--- src/rtl/risc16_io_pkg.sv ---
// risc16_io_pkg: MMIO offsets and UART transmitter state type for the data-bus I/O page.
package risc16_io_pkg;
  localparam logic [7:0] UART_DATA   = 8'h00;
  localparam logic [7:0] UART_STATUS = 8'h02;
  localparam logic [7:0] CYCLE_LO    = 8'h04;
  localparam logic [7:0] CYCLE_HI    = 8'h06;
  typedef enum logic [1:0] {IDLE, START, DATA, STOP} tx_state_t;
endpackage

--- src/rtl/risc16_uart_tx.sv ---
// risc16_uart_tx: buffered 8N1 transmitter with a small FIFO and a sticky overflow flag.
module risc16_uart_tx
  import risc16_io_pkg::*;
#(
  parameter int BAUD_DIV   = 16,
  parameter int FIFO_DEPTH = 4
) (
  input  logic       clk,
  input  logic       rst,
  input  logic       push,
  input  logic [7:0] push_data,
  input  logic       clr_ovf,
  output logic       txd,
  output logic       empty,
  output logic       full,
  output logic       busy,
  output logic       overflow
);
  localparam int AW = $clog2(FIFO_DEPTH);
  localparam int BW = $clog2(BAUD_DIV);
  logic [7:0] mem_q [FIFO_DEPTH];
  logic [AW:0] wp_q, wp_d, rp_q, rp_d;
  logic [BW-1:0] baud_q, baud_d;
  logic [2:0] bit_q, bit_d;
  logic [7:0] sh_q, sh_d;
  tx_state_t state_q, state_d;
  logic txd_q, txd_d, ovf_q, ovf_d, pop, push_ok, tick;
  logic [7:0] head;
  assign empty    = wp_q == rp_q;
  assign full     = (wp_q[AW] != rp_q[AW]) && (wp_q[AW-1:0] == rp_q[AW-1:0]);
  assign push_ok  = push & ~full;
  assign head     = mem_q[rp_q[AW-1:0]];
  assign tick     = baud_q == BW'(BAUD_DIV - 1);
  assign busy     = state_q != IDLE;
  assign txd      = txd_q;
  assign overflow = ovf_q;
  always_comb begin
    pop     = 1'b0;
    state_d = state_q;
    baud_d  = tick ? '0 : baud_q + 1'b1;
    bit_d   = bit_q;
    sh_d    = sh_q;
    txd_d   = txd_q;
    case (state_q)
      IDLE: begin
        baud_d = '0;
        if (!empty) begin
          pop     = 1'b1;
          state_d = START;
          txd_d   = 1'b0;
          sh_d    = head;
        end
      end
      START: if (tick) begin
        state_d = DATA;
        txd_d   = sh_q[0];
        bit_d   = '0;
      end
      DATA: if (tick) begin
        if (bit_q == 3'd7) begin
          state_d = STOP;
          txd_d   = 1'b1;
        end else begin
          bit_d = bit_q + 3'd1;
          txd_d = sh_q[1];
          sh_d  = {1'b0, sh_q[7:1]};
        end
      end
      default: if (tick) begin
        // stop bit done: chain straight into the next start bit if data is waiting
        pop     = ~empty;
        state_d = empty ? IDLE : START;
        txd_d   = empty;
        sh_d    = head;
      end
    endcase
    wp_d  = wp_q + (AW+1)'(push_ok);
    rp_d  = rp_q + (AW+1)'(pop);
    ovf_d = clr_ovf ? 1'b0 : (ovf_q | (push & full));
  end
  always_ff @(posedge clk) begin
    if (rst) begin
      state_q <= IDLE;
      baud_q  <= '0;
      bit_q   <= '0;
      sh_q    <= '0;
      txd_q   <= 1'b1;
      ovf_q   <= 1'b0;
      wp_q    <= '0;
      rp_q    <= '0;
    end else begin
      state_q <= state_d;
      baud_q  <= baud_d;
      bit_q   <= bit_d;
      sh_q    <= sh_d;
      txd_q   <= txd_d;
      ovf_q   <= ovf_d;
      wp_q    <= wp_d;
      rp_q    <= rp_d;
    end
  end
  always_ff @(posedge clk) begin
    if (push_ok) mem_q[wp_q[AW-1:0]] <= push_data;
  end
endmodule

--- src/rtl/risc16_dbus_io.sv ---
// risc16_dbus_io: data-bus decoder splitting RAM from the MMIO page (UART TX, cycle counter).
module risc16_dbus_io
  import risc16_io_pkg::*;
#(
  parameter logic [15:0] IO_BASE    = 16'hFF00,
  parameter int          BAUD_DIV   = 16,
  parameter int          FIFO_DEPTH = 4
) (
  input  logic        clk,
  input  logic        rst,
  input  logic [15:0] daddr,
  input  logic [15:0] ddout,
  input  logic        doe,
  input  logic        dwe0,
  input  logic        dwe1,
  output logic [15:0] ddin,
  output logic [15:0] ram_addr,
  output logic [15:0] ram_wdata,
  output logic        ram_oe,
  output logic        ram_we0,
  output logic        ram_we1,
  input  logic [15:0] ram_rdata,
  output logic        txd
);
  logic io_sel, wr, push, clr_ovf, clr_cnt, empty, full, busy, overflow;
  logic [7:0] off;
  logic [15:0] io_rdata;
  logic [31:0] cnt_q, cnt_d;
  assign io_sel    = daddr[15:8] == IO_BASE[15:8];
  assign off       = {daddr[7:1], 1'b0};
  assign wr        = (dwe0 | dwe1) & io_sel;
  assign push      = wr && off == UART_DATA;
  assign clr_ovf   = wr && off == UART_STATUS;
  assign clr_cnt   = wr && (off == CYCLE_LO || off == CYCLE_HI);
  assign ram_addr  = daddr;
  assign ram_wdata = ddout;
  assign ram_oe    = doe & ~io_sel;
  assign ram_we0   = dwe0 & ~io_sel;
  assign ram_we1   = dwe1 & ~io_sel;
  assign ddin      = io_sel ? io_rdata : ram_rdata;
  always_comb begin
    io_rdata = off == UART_STATUS ? {12'b0, overflow, busy, full, empty} :
               off == CYCLE_LO    ? cnt_q[15:0] :
               off == CYCLE_HI    ? cnt_q[31:16] : 16'h0000;
    cnt_d    = clr_cnt ? 32'd0 : cnt_q + 32'd1;
  end
  always_ff @(posedge clk) begin
    if (rst) cnt_q <= '0;
    else     cnt_q <= cnt_d;
  end
  risc16_uart_tx #(.BAUD_DIV(BAUD_DIV), .FIFO_DEPTH(FIFO_DEPTH)) u_tx (
    .clk       (clk),
    .rst       (rst),
    .push      (push),
    .push_data (dwe1 ? ddout[7:0] : ddout[15:8]),
    .clr_ovf   (clr_ovf),
    .txd       (txd),
    .empty     (empty),
    .full      (full),
    .busy      (busy),
    .overflow  (overflow)
  );
endmodule
--- config.mk ---
export PLATFORM = ihp-sg13g2
export DESIGN_NAME = risc16_dbus_io
export DESIGN_NICKNAME = d
export VERILOG_FILES = /design/src/rtl/risc16_io_pkg.sv /design/src/rtl/risc16_uart_tx.sv /design/src/rtl/risc16_dbus_io.sv
export SDC_FILE = /design/constraint.sdc
export NUM_CORES = 1
export LEC_CHECK = 0
export BUFFER_PORTS_ARGS = -buffer_cell sg13g2_buf_2
export CORE_MARGIN = 20
export CORE_UTILIZATION = 30
export CTS_CLUSTER_SIZE = 7
export DETAILED_ROUTE_END_ITERATION = 7
export PLACE_DENSITY_LB_ADDON = 0.12
export RECOVER_POWER = 25
export SLEW_MARGIN = 5
export SYNTH_ARGS = -nofsm -noshare
export SYNTH_HDL_FRONTEND = slang
export SYNTH_SLANG_ARGS = --single-unit
--- constraint.sdc ---
create_clock -name clk -period 2.3 [get_ports clk]
set_clock_uncertainty 0.2 [all_clocks]
set_input_delay 0.115 -clock clk [delete_from_list [all_inputs] [get_ports clk]]
set_output_delay 0.115 -clock clk [all_outputs]
set_load 0.02 [all_outputs]
---- Yosys cells after proc, flatten, opt, wreduce, memory -nomap -nowiden ----
Memory sizes are Yosys's and may differ from the RTL's. A register that Yosys moved wholly into a read port is not among the register bits.
Index checks and enable logic that the tools add are counted.
word-level totals
  register bits ........................... 57
  RAM bits ................................ 32
  output and inout bits ................... 52
  memories kept ........................... 1
memory list
  name        words  width  rd ports  clocked after Yosys merged registers in  wr ports  line                  text
  u_tx.mem_q  4      8      1         1                                        1         risc16_uart_tx.sv:21  logic [7:0] mem_q [FIFO_DEPTH];
operators by class
  add/subtract/negate cells ............... 5
  eq/ne operators ......................... 16
  multiplexer cells ....................... 33
  bitwise operators ....................... 12
  reductions and logical operators ........ 18
operators by type and width
  kind                                                                     count
  16-bit two-way mux                                                       4
  8-bit two-way mux                                                        5
  32-bit by 1-bit adder with 32-bit output, second input constant          1
  8-bit one-hot mux with 3 select lines                                    1
  7-bit by 2-bit == test with 1-bit output, second input constant          2
  2-bit two-way mux                                                        6
  1-bit two-way mux                                                        10
  5-bit AND reduction                                                      2
  3-bit two-way mux                                                        3
  8-bit == test, second input constant                                     1
  8-bit zero test                                                          1
  4-bit AND reduction                                                      2
  7-bit by 1-bit == test with 1-bit output, second input constant          1
  3-bit by 1-bit adder with 3-bit output                                   2
  1-bit bitwise AND                                                        6
  2-bit by 1-bit inequality test with 1-bit output, second input constant  3
  2-bit one-hot mux with 3 select lines                                    1
  3-bit one-hot mux with 2 select lines                                    1
  2-bit nonzero test                                                       3
  2-bit OR reduction                                                       3
  4-bit by 1-bit adder with 4-bit output, second input constant            1
  4-bit == test, second input constant                                     1
  1-bit logical AND                                                        4
  2-bit inequality test, second input constant                             2
  other kinds (14)                                                         18

---- Depth between registers and ports, before layout ----
Gate-level depths: netlist of run 1.
  depth in word-level cells ............... 6
  depth in mapped cells ................... 9

---- Cells and area by module ----
From an unflattened synthesis of run 1, not the netlist that was laid out.
unflattened totals
  cell total of the unflattened synthesis .. 536
  area total of the unflattened synthesis .. 9380.2 um^2
by module, submodules not included
  module          times used  cells an instance  area each (um^2)  sequential area each (um^2)
  risc16_uart_tx  1           243                5060.2            2792.4
  risc16_dbus_io  1           293                4319.9            1567.6

---- Worst setup path before layout of run 1 ----
OpenSTA, ideal clock, no wires.
  kind .................................... reg-to-reg
  start point ............................. register cnt_q[0]
  end point ............................... register cnt_q[26]
  library setup time ...................... 0.122 ns
  arrival time ............................ 1.046 ns
  data required time ...................... 1.978 ns
  setup slack ............................. 0.932 ns
  cell stages (with the launch flop) ...... 8
  clock period less this slack ............ 1.368 ns
  cell sequence ........................... dfrbpq_1 -> buf_8 -> nand4_1 -> nor2_2 -> nand4_1 -> buf_4 -> or3_1 -> a21oi_2
on the way
  longest elaborated chain between the ends .. 1
ends and longest elaborated chain
  element                                   line                  text
  start, declared                           risc16_dbus_io.sv:28  logic [31:0] cnt_q, cnt_d;
  start signal, assigned                    risc16_dbus_io.sv:49  else cnt_q <= cnt_d;
  32-bit by 1-bit adder with 32-bit output  risc16_dbus_io.sv:45  cnt_d = clr_cnt ? 32'd0 : cnt_q + 32'd1;
No other way between the ends.
A chain may end at the register's enable or synchronous reset.

---- Worst setup path after layout of run 1 ----
  start point ............................. input daddr[1]
  end point ............................... output ddin[9]
on the way
  longest elaborated chain between the ends .. 5
  elaborated cells on any way between the ends .. 7
  classes of those cells .................. eq/ne (3); mux (4)
ends and longest elaborated chain
  element                                   line                  text
  start, declared                           risc16_dbus_io.sv:11  input logic [15:0] daddr,
  7-bit by 2-bit == test with 1-bit output  risc16_dbus_io.sv:44  off == CYCLE_HI ? cnt_q[31:16] : 16'h0000;
  16-bit two-way mux                        risc16_dbus_io.sv:44
  16-bit two-way mux                        risc16_dbus_io.sv:43  off == CYCLE_LO ? cnt_q[15:0] :
  16-bit two-way mux (*)                    risc16_dbus_io.sv:42  io_rdata = off == UART_STATUS ? {12'b0, overflow, busy, full, empty} :
  16-bit two-way mux (*)                    risc16_dbus_io.sv:40  assign ddin = io_sel ? io_rdata : ram_rdata;
  end, declared                             risc16_dbus_io.sv:16  output logic [15:0] ddin,
Mark *: on every way between the ends. The rest lies on a longest branch, timed or not.

==> impl_metrics.csv, run 1 <==
group,metric,value,unit
outcome,status,"finished, violations left",
outcome,violations,"max-fanout violations",
timing,hold_ws,30.0,ps
run,cap_viol_max_count,0,
finish,fillers,1935,
timing,rsz0062_at_grt,"no",
clocking,clk_path_buf_depth,2,
finish,syn2layout_area_growth,24.5,%
synthesis,ys.flop_type,"dfrbpq_1",
timing,min_period,2050,ps
drt,drcViolationCount,0,
drt,routed_wirelength,19300,µm
placed_design,dp_hpwl,15300,µm
critical_path,crit_type,"primary input to primary output",
timing,drv_fanout,1,
hold_path,hp-class,"primary input to primary output",
drt,wl_per_cell,24.5,µm
clocking,root_buffer,"buf_8",
floorplan,core,29800,µm²
clocking,cts_setup_buffers,0,
critical_path,critPathLaunchType,"primary input",
critical_path,arrival,1730,ps
power_and_ir_drop,power_leakage,1190,nW
critical_path,required,1990,ps
finish,layout_common_cells,"89 x dfrbpq_1, 89 x tiehi, 75 x buf_1",
timing,fin_setup_tns,0,ps
global_route,track_usage,0.0573,
floorplan,dieArea,46500,µm²
drt,routed_via_density,5.46,
floorplan,well_tap_count,0,
floorplan,die-width,216,µm
timing,worst_slack,251,ps
synthesis,syn_area,9250,µm²
drt,antenna_left,0,
floorplan,die-height,216,µm
timing,slew_headroom,0.826,
global_route,grt_max_degree,17,
hold_path,worstHoldStart,"daddr[0]",
placed_design,dp_slack,471,ps
global_route,grt_pass1_wl,29900,µm
floorplan,start_util,0.310,
clocking,clock_latency,300,ps
global_route,grt_pass1_vias,4531,
finish,drive_gt1_frac,0.126,
finish,n_antenna_cell,0,
floorplan,num_rows,45,
synthesis,ys_ff_latch,89,
critical_path,startpoint,"daddr[1]",
drt,firstDrtPassIters,4,
critical_path,r2r_start,"cnt_q[6]$_SDFF_PP0_",
floorplan,boundaryPins,105,
finish,layout.nets,834,
synthesis,syn_avg_cell_area,15.9,µm²
clocking,cts_tree,"built",
timing,maxSlewViolCount,0,
power_and_ir_drop,p_per_area,357,nW/µm²
timing,worst_pin_slew,436,ps
synthesis,yosysSeqAreaShare,0.472,
timing,finalHoldViolations,0,
timing,fmax,488,MHz
timing,setup_viol,0,
synthesis,synthCells,582,
synthesis,ys.warnings.count,1,
clocking,cts_max_level,4,
global_route,overflow,0,
placed_design,port_buffers,102,
placed_design,gp_congestion,0.588,
synthesis,ys_types,34,
clocking,cts_buffers,17,
timing,finalCritPeriodShare,0.891,
global_route,grt_antenna_before_repair,0,
clocking,numClockSinks,89,
critical_path,end_kind,"primary output",
power_and_ir_drop,vdd_drop_max,3.17,mV
drt,dr_total_vias,4288,
critical_path,critPathMaxFanout,8,
drt,dr.first_iter.drc_count,124,
## flip-flops by register name, indices dropped and copies added, names as in the netlist
| signal | count |
|---|---|
| cnt_q | 32 |
| u_tx.mem_q | 32 |
| u_tx.sh_q | 8 |
| u_tx.baud_q | 4 |
| u_tx.bit_q | 3 |
| u_tx.rp_q | 3 |
| u_tx.wp_q | 3 |
| u_tx.state_q | 2 |
| u_tx.overflow | 1 |
| u_tx.txd | 1 |
## stage by stage
stage                     power [mW]   util  instance area, µm²  std cells
after CTS                       4.17  0.388               11600        786
after global routing            4.26  0.386               11500        786
final                           4.11  0.386               11500        786
after floorplan                 2.47      -                9880        670
after detailed placement        2.58  0.350               10400        740
after global placement          2.57  0.350               10400        740
## worst max-delay path, stage by stage
cell,delay [ps]
dlygate4sd3_1,340
buf_1,190
buf_1,200
buf_1,190
buf_1,160
buf_1,180
a21oi_1,100
o21ai_1,110
buf_2,130
## cell usage after synthesis, types with 2 or more instances
cell	n	share of area
nand3_1	17	0.017
buf_2	15	0.015
buf_1	48	0.038
nor2_2	4	0.0047
or3_1	4	0.0055
nor2b_1	32	0.031
nor4_1	3	0.0035
or2_1	5	0.0049
buf_8	4	0.010
buf_4	8	0.013
and2_1	9	0.0088
xnor2_1	14	0.022
nor3_1	14	0.014
mux2_1	2	0.0039
nor2_1	42	0.033
nand2b_1	5	0.0049
nand2_1	70	0.055
and3_1	2	0.0027
o21ai_1	69	0.068
dfrbpq_1	89	0.47
a21o_1	2	0.0027
nor4_2	2	0.0047
mux4_1	8	0.033
a21oi_1	32	0.031
nand4_1	22	0.026
a21oi_2	4	0.0063
and4_1	2	0.0031
a22oi_1	7	0.0082
nor3_2	2	0.0035
a221oi_1	3	0.0047
xor2_1	26	0.041
inv_1	14	0.0082
## final timing paths
| path | end | slack, ps | cells past startpoint |
|---|---|---|---|
| max | ddin[9] | 250 | 9 |
| min | ram_addr[0] | 30 | 0 |
| max reg2reg | cnt_q[31]$_SDFF_PP0_ | 600 | 7 |
| min reg2reg | u_tx.sh_q[5]$_SDFFE_PP0P_ | 90 | 2 |
## per-layer routing
layer   GRT usage  wire length [µm]
Metal5          0                 0
Metal2      0.134              9720
Metal4          0               287
Metal3     0.0988              9250
## cells by family after synthesis
logic type	after synthesis	synth area share
AO/OA/AOI/OAI	117	0.121
XOR/XNOR	40	0.0628
buffers and inverters	89	0.0834
flip-flops	89	0.472
multiplexers	10	0.0369
other	1	0.000785
AND/OR/NAND/NOR	236	0.224
## power by group
part | total, mW | switching, mW | internal (mW)
clock network | 1.54 | 0.489 | 1.05
logic | 0.420 | 0.206 | 0.213
registers | 2.15 | 0.0212 | 2.13
## repair_timing
item | 4_1_cts | 5_1_grt
endpoints found under the setup margin | 0 | 0
resized for setup | 0 | 0
hold endpoints to repair | 48 | 0
hold buffers | 22 | 0
## area by class of cell
class | instances | area [µm²] | area share
clock inverter | 7 | 38.1 | 0.00331
clock buffer | 17 | 749 | 0.0651
sequential | 89 | 4360 | 0.379
tie | 89 | 646 | 0.0561
inverter | 14 | 76.2 | 0.00662
multi-input combinational | 403 | 4110 | 0.357
timing repair buffer | 167 | 1540 | 0.134
Note: power is estimated with default switching activity, not from simulation.
==> run 2, diff against run 1 <==
--- a/config.mk
+++ b/config.mk
@@ -5,6 +5,7 @@
 export SDC_FILE = /design/constraint.sdc
 export NUM_CORES = 1
 export LEC_CHECK = 0
+export ABC_AREA = 1
 export BUFFER_PORTS_ARGS = -buffer_cell sg13g2_buf_2
 export CORE_MARGIN = 20
 export CORE_UTILIZATION = 30
==> run 2 against run 1 <==
  * The run ends with max-fanout violations, negative setup slack unresolved
  * Synthesized cell count rose by 4.5%
  * Via count rose by 3.5%
  * Clock power rose by 3%
  * First-iteration DRC count rose by 22%
  * Critical path depth rose by 19
  * Non-clock buffer count rose by 34
  * Cell count rose by 11%
  * Fmax fell by 13%
  * Worst setup slack got worse by 310 ps
  * Sequential cell count did not move
  * Clock-buffer cell count rose by 7
  * Die area fell by 5.4%
  * Critical path type is now flop to flop
==> impl_metrics.csv, run 2 <==
group,metric,value,unit
outcome,status,"finished, violations left",
outcome,violations,"max-fanout violations, negative setup slack",
timing,slew_headroom,0.823,
power_and_ir_drop,power.total,4.28,mW
critical_path,critPathMaxStageDelay,190,ps
global_route,track_usage,0.0585,
timing,rsz0062_at_grt,"yes",
synthesis,syn_area,8630,µm²
drt,routed_wirelength,19000,µm
drt,dr_total_vias,4437,
power_and_ir_drop,vdd_drop_max,5.61,mV
synthesis,synth_top_area_frac,0.505,
synthesis,synth_top_area_cell,"dfrbpq_1",
clocking,clock_latency,300,ps
drt,drcViolationCount,0,
timing,worst_slack,-59.2,ps
synthesis,syn_avg_cell_area,14.2,µm²
critical_path,critPathMaxFanout,3,
synthesis,synth_common_cells,"89 x dfrbpq_1, 84 x inv_1, 84 x nor2_1",
synthesis,ys.flop_type,"dfrbpq_1",
timing,worst_pin_slew,444,ps
clocking,clk_pin_slew,30,ps
critical_path,crit_top_cell,"buf_1",
timing,min_period,2360,ps
drt,dr.first_iter.drc_count,151,
timing,finalCritPeriodShare,1.03,
floorplan,start_util,0.306,
power_and_ir_drop,power_leakage,1080,nW
floorplan,num_rows,44,
timing,fin_setup_tns,-59.6,ps
critical_path,end_kind,"flop",
critical_path,crit_slowest_cell,"dfrbpq_2",
critical_path,critPathLaunchType,"flop",
clocking,cts_max_level,4,
timing,drv_fanout,1,
drt,routed_via_density,5.09,
finish,n_antenna_cell,0,
finish,layout.nets,913,
finish,fillers,1862,
synthesis,synthCells,608,
clocking,cts_buffers,17,
synthesis,yosysSeqAreaShare,0.505,
hold_path,hp-class,"primary input to flop",
floorplan,boundaryPins,105,
timing,maxSlewViolCount,0,
drt,firstDrtPassIters,4,
global_route,grt_pass1_vias,4579,
floorplan,well_tap_count,0,
finish,drive_gt1_frac,0.133,
floorplan,core,28200,µm²
drt,antenna_left,0,
finish,syn2layout_area_growth,34.1,%
global_route,overflow,0,
synthesis,ys_top_cells_by_area,"dfrbpq_1 50%, nor2_1 7.1%, o21ai_1 6.4%, inv_1 5.3%, a21oi_1 5.3%",
timing,fmax,424,MHz
critical_path,required,2270,ps
drt,wl_per_cell,21.8,µm
floorplan,dieArea,44000,µm²
placed_design,dp_hpwl,14900,µm
finish,layout_common_cells,"106 x buf_1, 89 x tiehi, 88 x inv_1",
synthesis,ys_types,24,
clocking,root_buffer,"buf_8",
floorplan,die-width,210,µm
synthesis,yosysMostFrequentCell,"dfrbpq_1",
run,cap_viol_max_count,0,
clocking,cts_tree,"built",
floorplan,die-height,210,µm
synthesis,ys_ff_latch,89,
clocking,numClockSinks,89,
placed_design,gp_congestion,0.572,
timing,setup_viol,2,
timing,finalHoldViolations,0,
critical_path,crit_type,"flop to flop",
clocking,clk_path_buf_depth,2,
critical_path,arrival,2330,ps
global_route,grt_max_degree,17,
power_and_ir_drop,p_per_area,370,nW/µm²
global_route,grt_antenna_before_repair,0,
placed_design,port_buffers,102,
synthesis,ys.warnings.count,1,
finish,final_common_cell,"buf_1",
global_route,grt_pass1_wl,29500,µm
## run 2: changes by cell type in the layout (fill, tap and decap cells not counted), moves of 22 or more
cell,previous run,this run
xor2_1,26,1
inv_1,21,88
nor3_1,14,42
buf_1,75,106
nor2b_1,32,10
nor2_1,42,81
## run 2: per-stage QoR
stage | cells | util | setup slack [ps] | hold WS [ps] | area, µm²
floorplan | 696 | - | -124 | 45.6 | 9280
global placement | 789 | 0.360 | 52.9 | 30.1 | 10100
detailed placement | 789 | 0.360 | -66.2 | 30.1 | 10100
CTS | 847 | 0.405 | -36.3 | 1.37 | 11400
global route | 872 | 0.411 | -237 | 30.3 | 11600
finish | 872 | 0.411 | -59.2 | 23.8 | 11600
## run 2: worst paths after layout
check | endpoint | startpoint | slack [ps] | cells after the start
hold / removal | u_tx.mem_q[1][6]$_DFFE_PP_ | ddout[6] | 20 | 6
setup / recovery | cnt_q[6]$_SDFF_PP0_ | cnt_q[1]$_SDFF_PP0_ | -60 | 28
hold reg to reg | u_tx.baud_q[0]$_SDFF_PP0_ | u_tx.baud_q[0]$_SDFF_PP0_ | 70 | 1
setup reg to reg | cnt_q[6]$_SDFF_PP0_ | cnt_q[1]$_SDFF_PP0_ | -60 | 28
## run 2: layout make-up
type / count / area, µm² / area share
repair buffers: 201 / 1830 / 0.158
multi-input cells: 378 / 3440 / 0.297
tie cells: 89 / 646 / 0.0558
clock inverters: 7 / 38.1 / 0.00329
flip-flops and latches: 89 / 4360 / 0.377
clock buffers: 24 / 800 / 0.0691
inverters: 84 / 466 / 0.0403
## run 2: worst max-delay path, delay by kind of cell (launching register included)
family | cells | cell delay, ps
buffers and inverters | 22 | 1430
flip-flops | 1 | 190
AND/OR/NAND/NOR | 6 | 390
## run 2: repair_timing
action                                 in CTS  in global routing
setup buffers                               2                 26
endpoints found under the hold margin      30                  0
hold buffers                               25                  0
setup endpoints to repair                   3                 10
resized for setup                           0                 12
pin swaps                                   0                  4
## run 2: cells by family after synthesis
logic type             count (synthesis)  share of synthesized area
flip-flops                            89                      0.505
XOR/XNOR                               5                    0.00841
AND/OR/NAND/NOR                      227                      0.218
multiplexers                           7                     0.0147
buffers and inverters                140                      0.100
other                                  1                   0.000841
AO/OA/AOI/OAI                        139                      0.154
## run 2: metal layers
| layer | vias to the layer above | routed length [µm] | GRT usage |
|---|---|---|---|
| Metal2 | 1910 | 10300 | 0.145 |
| Metal5 | - | 0 | 0 |
| Metal4 | 0 | 297 | 0 |
| Metal3 | 72 | 8400 | 0.0943 |
| Metal1 | 2455 | - | - |
## run 2: power by group
group / internal (mW) / total [mW] / switching [mW]
registers: 2.20 / 2.23 / 0.0298
clock network: 1.08 / 1.59 / 0.504
logic: 0.172 / 0.456 / 0.284
total: 3.46 / 4.28 / 0.818
==> run 3, diff against run 2 <==
--- a/config.mk
+++ b/config.mk
@@ -6,11 +6,11 @@
 export NUM_CORES = 1
 export LEC_CHECK = 0
 export ABC_AREA = 1
-export BUFFER_PORTS_ARGS = -buffer_cell sg13g2_buf_2
 export CORE_MARGIN = 20
 export CORE_UTILIZATION = 30
 export CTS_CLUSTER_SIZE = 7
 export DETAILED_ROUTE_END_ITERATION = 7
+export DONT_BUFFER_PORTS = 1
 export PLACE_DENSITY_LB_ADDON = 0.12
 export RECOVER_POWER = 25
 export SLEW_MARGIN = 5
==> constraint.sdc (replaced) <==
create_clock -name clk -period 2.7 [get_ports clk]
set_clock_uncertainty 0.2 [all_clocks]
set_input_delay 0.135 -clock clk [delete_from_list [all_inputs] [get_ports clk]]
set_output_delay 0.135 -clock clk [all_outputs]
set_load 0.01 [all_outputs]
==> run 3 against run 2 <==
  * The flow finishes with violations (max-fanout violations)
  * Combinational power decreased by 34%
  * Clock-buffer cell count decreased by 7
  * Non-clock buffer count decreased by 133
  * Sequential power decreased by 15%
  * Sequential share of layout area increased by 4.5 points
  * Cell count decreased by 16%
  * First-iteration DRC count increased by 15%
  * Largest power group unchanged
  * Highest routed layer unchanged
==> impl_metrics.csv, run 3 (synthesis gave the netlist of run 2 again) <==
group,metric,value,unit
timing,maxSlewViolCount,0,
global_route,grt_pass1_wl,27000,µm
drt,drcViolationCount,0,
clocking,clk_pin_slew,30,ps
global_route,track_usage,0.0546,
finish,final_util,0.367,
critical_path,crit_cells,15,
global_route,overflow,0,
finish,n_antenna_cell,0,
run,cap_viol_max_count,0,
critical_path,critPathLaunchType,"flop",
drt,antenna_left,0,
finish,layout.nets,780,
floorplan,dieArea,44000,µm²
critical_path,crit_path_cell_trace,"nand2_2, nor3_2, nand4_1, nor3_2, nand4_1, nor3_2, nand4_1, nor3_2, nand4_1, nor3_2, nand3_1, nor3_2, nand2_2, nand2b_2, nor2b_2",
timing,min_period,2540,ps
critical_path,crit_top_cell,"nor3_2",
drt,routed_via_density,5.48,
hold_path,hold_depth,4,
critical_path,required,2690,ps
clocking,root_buffer,"buf_8",
timing,finalCritPeriodShare,0.940,
global_route,grt_max_degree,17,
placed_design,gp_congestion,0.537,
timing,finalHoldViolations,0,
floorplan,start_util,0.306,
timing,setup_viol,0,
timing,fin_setup_tns,0,ps
clocking,cts_buffers,17,
timing,rsz0062_at_grt,"yes",
critical_path,critPathMaxFanout,4,
hold_path,hp-class,"primary input to flop",
drt,wl_metal3,8020,µm
global_route,grt_pass1_vias,4099,
placed_design,dp_hpwl,13500,µm
power_and_ir_drop,swShare,0.185,
critical_path,end_kind,"flop",
power_and_ir_drop,pwr-share-seq,0.540,
drt,firstDrtPassIters,4,
drt,dr_total_vias,4011,
floorplan,num_rows,44,
finish,syn2layout_area_growth,19.8,%
clocking,clock_latency,300,ps
finish,layout_common_cells,"91 x inv_1, 89 x tiehi, 85 x dfrbpq_1",
finish,drive_gt1_frac,0.0437,
critical_path,r2r_cells,15,
timing,hold_ws,41.2,ps
floorplan,boundaryPins,105,
timing,worst_pin_slew,401,ps
power_and_ir_drop,comb_power_share,0.085,
clocking,clk_path_buf_depth,2,
critical_path,arrival,2520,ps
floorplan,die-width,210,µm
timing,drv_fanout,1,
critical_path,crit_type,"flop to flop",
critical_path,cp_top_family,"simple AND/OR/NAND/NOR gates",
drt,wl_metal4,212,µm
floorplan,die-height,210,µm
critical_path,crit_slowest_cell,"nand4_1",
drt,dr.first_iter.drc_count,174,
power_and_ir_drop,power.switching,651,µW
drt,metal2_length,9040,µm
power_and_ir_drop,pwr-share-clk,0.374,
clocking,cts_tree,"built",
power_and_ir_drop,power_leakage,1150,nW
outcome,violations,"max-fanout violations",
floorplan,core,28200,µm²
critical_path,worst-path-buf-inv,0,
placed_design,port_buffers,0,
timing,fmax,394,MHz
finish,final_common_cell,"inv_1",
floorplan,well_tap_count,0,
drt,routed_wirelength,17300,µm
clocking,numClockSinks,89,
timing,slew_headroom,0.840,
clocking,cts_max_level,4,
outcome,status,"finished, violations left",
global_route,grt_antenna_before_repair,0,
power_and_ir_drop,p_int,2.87,mW
critical_path,critPathMaxStageDelay,210,ps
power_and_ir_drop,vdd_drop_max,3.41,mV
power_and_ir_drop,p_per_area,341,nW/µm²
drt,wl_per_cell,23.6,µm
## run 3: path summary, 6_finish.rpt
check	slack (ps)	start	to
worst max register to register	160	cnt_q[1]$_SDFF_PP0_	cnt_q[31]$_SDFF_PP0_
worst min register to register	70	u_tx.baud_q[0]$_SDFF_PP0_	u_tx.baud_q[0]$_SDFF_PP0_
worst min-delay path	40	daddr[2]	cnt_q[30]$_SDFF_PP0_
worst max-delay path	160	cnt_q[1]$_SDFF_PP0_	cnt_q[31]$_SDFF_PP0_
## run 3: final cells by class
| class | count | area, µm² |
|---|---|---|
| tie cells | 89 | 646 |
| fillers | 1848 | 17800 |
| repair buffers | 68 | 686 |
| flip-flops and latches | 89 | 4370 |
| clock buffers | 17 | 749 |
| inverters | 84 | 457 |
| multi-input cells | 378 | 3400 |
| clock inverters | 7 | 38.1 |
## run 3: metrics by stage
step                      instance area [µm²]  setup WS [ps]  power [mW]  instances
after floorplan                          9270            259        2.14        696
after global placement                   9090            167        2.20        671
after detailed placement                 9090           50.4        2.19        671
after CTS                               10200           40.2        3.55        716
after global routing                    10300           -157        3.66        732
final                                   10300            162        3.52        732
## run 3: power by group through the flow
stage / combinational, mW / clock, mW / sequential (mW)
after global routing: 0.344 / 1.41 / 1.91
after floorplan: 0.233 / 0 / 1.91
after global placement: 0.275 / 0 / 1.92
after detailed placement: 0.273 / 0 / 1.92
after CTS: 0.296 / 1.35 / 1.90
final: 0.300 / 1.32 / 1.90
## run 3: metal layers
metal	share of wire	vias up	track usage
Metal5	0	-	0
Metal4	0.012	0	0.000100
Metal3	0.46	50	0.0918
Metal2	0.52	1779	0.131
Metal1	-	2182	-
## run 3: worst reg2reg max path: stages, from the launching register on
cell and delay (ps):
dfrbpq_2 190, nand2_2 70, nor3_2 120, nand4_1 180
nor3_2 130, nand4_1 210, nor3_2 110, nand4_1 150
nor3_2 160, nand4_1 180, nor3_2 160, nand3_1 170
nor3_2 180, nand2_2 80, nand2b_2 30, nor2b_2 90
## run 3: timing repair
item / in CTS / in global routing
endpoints found under the hold margin: 61 / 0
gates resized for setup: 0 / 4
hold buffers: 21 / 0
setup buffers: 0 / 14
endpoints found under the setup margin: 0 / 5
